File: config.mk
export PLATFORM = asap7
export DESIGN_NAME = reg_file_sb
export DESIGN_NICKNAME = d
export VERILOG_FILES = /design/src/rtl/reg_file_sb.sv
export SDC_FILE = /design/constraint.sdc
export NUM_CORES = 2
export LEC_CHECK = 0
export BUFFER_PORTS_ARGS = -buffer_cell BUFx2_ASAP7_75t_R
export CORE_ASPECT_RATIO = 0.7
export CORE_MARGIN = 3
export CORE_UTILIZATION = 63
export CORNER = BC
export CTS_CLUSTER_DIAMETER = 15
export DETAILED_ROUTE_END_ITERATION = 8
export PLACE_DENSITY = 0.82
export SETUP_SLACK_MARGIN = 50.0
export SYNTH_ARGS = -nofsm -noshare
export SYNTH_HDL_FRONTEND = slang
export SYNTH_SLANG_ARGS = --single-unit
File: constraint.sdc
# times in ps, capacitances in fF
create_clock -name clk_i -period 400 [get_ports clk_i]
set_input_delay 40 -clock clk_i [delete_from_list [all_inputs] [get_ports clk_i]]
set_output_delay 40 -clock clk_i [all_outputs]
set_load 5 [all_outputs]
File: src/rtl/reg_file_sb.sv
// 32x32 register file with per-register pending-write scoreboard.
// Tracks outstanding writes, raises stall on hazards, flags protocol errors.
//
// Ports:
//   clk_i       clock, all state updates on the rising edge
//   rst_i       synchronous active-low reset
//   RSaddr_i    read port A address
//   RTaddr_i    read port B address
//   RSdata_o    read port A data (combinational, write-through bypass)
//   RTdata_o    read port B data (combinational, write-through bypass)
//   RegWrite_i  writeback enable; also retires one pending write to RDaddr_i
//   RDaddr_i    writeback destination
//   RDdata_i    writeback data
//   rs_used_i   decoding instruction reads RSaddr_i
//   rt_used_i   decoding instruction reads RTaddr_i
//   issue_i     decoding instruction issues and will later write issue_rd_i
//   issue_rd_i  destination reserved at issue
//   stall_o     decoding instruction must hold
//   err_o       sticky protocol-error flag (retire with nothing pending)
module reg_file_sb #(
    parameter int MAX_INFLIGHT = 3
) (
    input  logic        clk_i,
    input  logic        rst_i,
    input  logic [4:0]  RSaddr_i,
    input  logic [4:0]  RTaddr_i,
    output logic [31:0] RSdata_o,
    output logic [31:0] RTdata_o,
    input  logic        RegWrite_i,
    input  logic [4:0]  RDaddr_i,
    input  logic [31:0] RDdata_i,
    input  logic        rs_used_i,
    input  logic        rt_used_i,
    input  logic        issue_i,
    input  logic [4:0]  issue_rd_i,
    output logic        stall_o,
    output logic        err_o
);

    localparam logic [1:0] CNT_MAX = 2'(MAX_INFLIGHT);

    logic [31:0] regs [32];
    logic [1:0]  cnt  [32];
    logic        err_q;

    logic        retire;
    logic [31:0] busy;
    logic [1:0]  issue_cnt;
    logic        issue_ret;
    logic [1:0]  issue_eff;
    logic        full;
    logic        accept;
    logic        same_rd;

    // Writes to r0 are dropped entirely, so they never retire anything.
    assign retire  = RegWrite_i && (RDaddr_i != 5'd0);
    assign same_rd = (issue_rd_i == RDaddr_i);

    // A register whose last pending write retires this cycle is readable
    // now through the bypass, so it is not considered busy.
    always_comb begin
        busy = '0;
        for (int r = 0; r < 32; r++) begin
            busy[r] = (cnt[r] != 2'd0) &&
                      !(retire && (RDaddr_i == 5'(r)) && (cnt[r] == 2'd1));
        end
    end

    // Saturation is judged on the count after a same-cycle retire, so an
    // issue to a full register can proceed when one of its writes drains.
    always_comb begin
        issue_cnt = cnt[issue_rd_i];
        issue_ret = retire && same_rd && (issue_cnt != 2'd0);
        issue_eff = issue_cnt - {1'b0, issue_ret};
        full      = issue_i && (issue_rd_i != 5'd0) && (issue_eff == CNT_MAX);
    end

    assign stall_o = (rs_used_i && busy[RSaddr_i]) ||
                     (rt_used_i && busy[RTaddr_i]) ||
                     full;

    assign accept = issue_i && (issue_rd_i != 5'd0) && !stall_o;

    always_comb begin
        RSdata_o = regs[RSaddr_i];
        if (RSaddr_i == 5'd0) begin
            RSdata_o = '0;
        end else if (retire && (RDaddr_i == RSaddr_i)) begin
            RSdata_o = RDdata_i;
        end
    end

    always_comb begin
        RTdata_o = regs[RTaddr_i];
        if (RTaddr_i == 5'd0) begin
            RTdata_o = '0;
        end else if (retire && (RDaddr_i == RTaddr_i)) begin
            RTdata_o = RDdata_i;
        end
    end

    assign err_o = err_q;

    always_ff @(posedge clk_i) begin
        if (!rst_i) begin
            for (int r = 0; r < 32; r++) begin
                regs[r] <= '0;
                cnt[r]  <= '0;
            end
            err_q <= 1'b0;
        end else begin
            if (retire) begin
                regs[RDaddr_i] <= RDdata_i;
            end
            // Issue and retire to the same register cancel out; that pair
            // is never an error even when nothing was pending.
            if (retire && !(accept && same_rd)) begin
                if (cnt[RDaddr_i] == 2'd0) begin
                    err_q <= 1'b1;
                end else begin
                    cnt[RDaddr_i] <= cnt[RDaddr_i] - 2'd1;
                end
            end
            if (accept && !(retire && same_rd)) begin
                cnt[issue_rd_i] <= cnt[issue_rd_i] + 2'd1;
            end
        end
    end

endmodule

==> impl_metrics.ini <==
[die]
initial_core_util_pct = 63.9
fp.dieW_um = 51.8
core.rowCount = 117
fp.dieH_um = 38.0
die_area_sq_um = 1970
ioPinCount = 124
core_sq_um = 1440

[power]
comb_power_share_pct = 18.1
power_leakage_nw = 640
peakVddDrop_v = 0.00648
p_int_w = 0.00664
p_sw_w = 0.00251
power_frac_seq_pct = 44.2
p_per_area_nw_per_um2 = 9600
p_clk_share_pct = 37.7
swShare_pct = 27.4

[synthesis]
syn_nets = 7807
syn_inst = 7749
avgSynthCellArea_sq_um = 0.119
synth_top_cell_by_area = DFFHQNx1
synthXorXnorAreaFrac_pct = 0.295
yosys_warnings = 1
async_flop_share_pct = 0
synth-main-ff-cell = DFFHQNx1
ys_ff_latch = 1055
synth_fa_ha_area_share_pct = 0
synth-seq-area-share_pct = 33.3
synth_area_sq_um = 924
synth-simple-area-share_pct = 20.3
synth.top_cells.by_area = DFFHQNx1 (33%), OA211x2 (13%), AO22x1 (9.7%), NAND2x1 (9.6%), BUFx2 (6.3%)
synth_top_area_share_pct = 33.3
ys_types = 51
synth_comb_area_leader = compound AO/OA/AOI/OAI gates
synth_compound_area_share_pct = 34.3

[clock_tree]
root_buffer = BUFx16f
clk_latency_ps = 81
cts.clk_slew.worst_paths_ps = 18
clock_sinks = 1055
htreeDepth = 2
cts_tree = built
clockBufferDepth = 3
cts-buffers-inserted = 50

[routing]
drt-wirelength-per-cell_um = 4.02
dr_wl_m3_um = 13700
drc_errors = 0
vias = 81100
wirelength_um = 31300
wl_m4_um = 7720
topRoutingLayerUsed = M7
antenna_left = 0
first_pass_iters = 6
drt_iter0_markers = 3108
wl_m2_um = 8150
viasPerCell = 10.4

[placed_design]
postPlaceCellArea_sq_um = 910
gp_congestion = 0.682
place.port_buffers = 123
hpwl_um = 18500
dp_slack_ps = 2.04

[run_status]
status = finished with violations
violations = negative setup slack

[timing]
slew_headroom_pct = 12.0
setup-tns-final_ps = -1.86
min_period_ps = 402
rsz0062_at_grt = true
worst_pin_slew_ps = 282
whs_ps = 9.70
worst_slack_ps = -1.86
slew_viol_final = 0
fmax_mhz = 2490
final.period_utilization_pct = 100
hold_violations = 0
final-setup-viol-count = 1
clock-skew-final_ps = 8.03

[setup_path]
r2r-end = cnt[7][0]
r2r_slack_ps = 52
ff2ff_path_depth = 12
crit_arrival_ps = 362
r2r-start = cnt[26][1]
path_cells = BUFx8 > INVx11 > BUFx12f > BUFx4 > NAND2x1 > OA211x2 > OR3x1 > AO21x1 > AOI21x1 > OR3x1 > OAI21x1 > BUFx2
crit_path_top_delay_cell = BUFx4
worstPathRequired_ps = 360
slowest_delay_ps = 41
critPathKind = primary input to primary output
worstPathMaxFanout = 42
startpoint_type = primary input
cp-end-kind = primary output
cp_common_cell = OR3x1

[hold_path]
hold_path.class = primary input to flip-flop
min_path_cells = 3
hold_start = RDdata_i[11]
min_delay_worst_endpoint = regs[25][11]

[cells_and_area]
stdcell_area_sq_um = 953
syn2layout_area_growth_pct = 3.15
layout_common_cells = INVx1 (1,072), DFFHQNx1 (1,054), OA211x2 (1,018)
final_layout_size_suffix_gt1_share_pct = 24.8
final_common_cell = INVx1
fillers = 7077
multi_input_area_sq_um = 508
regArea_sq_um = 308
nets = 7525
utilization_pct = 66.0
antenna_cells = 0

[global_route]
grt_start_max_net_pins = 90
grt_use_total_pct = 17.6
grt_pass1_vias = 66000
grt-ovfl-total = 0
grt_pass1_wl_um = 42400

[job]
drv_cap = 0
-- layout make-up --
| type | count | share of cell area (%) |
|---|---|---|
| Timing Repair Buffer | 489 | 5.51 |
| Timing Repair inverter | 1 | 0.00918 |
| Multi-Input combinational cell | 4785 | 53.3 |
| Tap cell | 293 | 0.897 |
| Clock buffer | 75 | 2.73 |
| Sequential cell | 1055 | 32.3 |
| Inverter | 1085 | 5.04 |
| Clock inverter | 16 | 0.239 |
-- kinds of logic (layout without fill, tap and decap cells) --
kind of cell,Yosys count,count (layout)
compound gates,2661,2661
xor+xnor,17,17
buf+inv,1909,1666
flops,1055,1055
simple gates,2107,2107
-- synth_stat cells (27+ instances only) --
cell type     n
AND2x2       55
AND3x1      318
AND4x1       32
AO21x1      411
AO221x1      82
AO22x1      680
AO32x1      176
AOI211x1     44
AOI221x1     27
BUFx2       793
DFFHQNx1   1055
INVx1      1082
NAND2x1    1011
NOR2x1      141
OA211x2    1018
OA21x2       96
OAI21x1      37
OR3x1       479
-- how the worst max path moves through the flow --
stage / to / startpoint / cells past startpoint / slack [ps]
3_5_place_dp: cnt[1][0] / RDaddr_i[1] / 11 / 2
6_report: RTdata_o[25] / RTaddr_i[0] / 12 / -2
5_1_grt: RTdata_o[25] / RTaddr_i[0] / 11 / 8
2_1_floorplan: cnt[1][0] / issue_rd_i[3] / 13 / 63
4_1_cts: stall_o / cnt[28][1] / 10 / 19
3_3_place_gp: cnt[1][0] / RDaddr_i[1] / 11 / 6
-- power by group through the flow --
stage | registers (W) | logic (W) | clock network (W)
finish | 0.00405 | 0.00165 | 0.00345
global route | 0.00404 | 0.00167 | 0.00351
CTS | 0.00405 | 0.00155 | 0.00340
detailed placement | 0.00419 | 0.00154 | 0
global placement | 0.00419 | 0.00152 | 0
floorplan | 0.00418 | 0.00125 | 0
-- timing repair --
action | 4_1_cts | 5_1_grt
setup buffers | 15 | 32
gates resized for setup | 20 | 133
endpoints found under the hold margin | 308 | 0
setup endpoints to repair | 43 | 89
hold buffers | 26 | 0
gates cloned | 0 | 19
pin swaps | 6 | 82
-- registers in the layout (all words and copies together) (netlist names) --
name,cells
cnt,62
regs,992
err_o,1
-- critical path, delay by kind of cell --
family / cells / cell delay, ps
AOI/OAI and AO/OA: 4 / 64
and+or+nand+nor: 3 / 46
buffers and inverters: 5 / 139
-- metal layers --
metal	vias up	global-route usage [%]
M7	-	0.0507
M5	226	4.82
M3	10900	33.0
M6	14	0.354
M1	26800	-
M4	1596	10.1
M2	41500	38.4
-- through the flow --
stage	power, W	cells
after global placement	0.00571	7616
after detailed placement	0.00572	7616
after floorplan	0.00543	7749
after global routing	0.00922	7799
final	0.00915	7799
after CTS	0.00901	7748
Note: power is estimated with default switching activity, not from simulation.
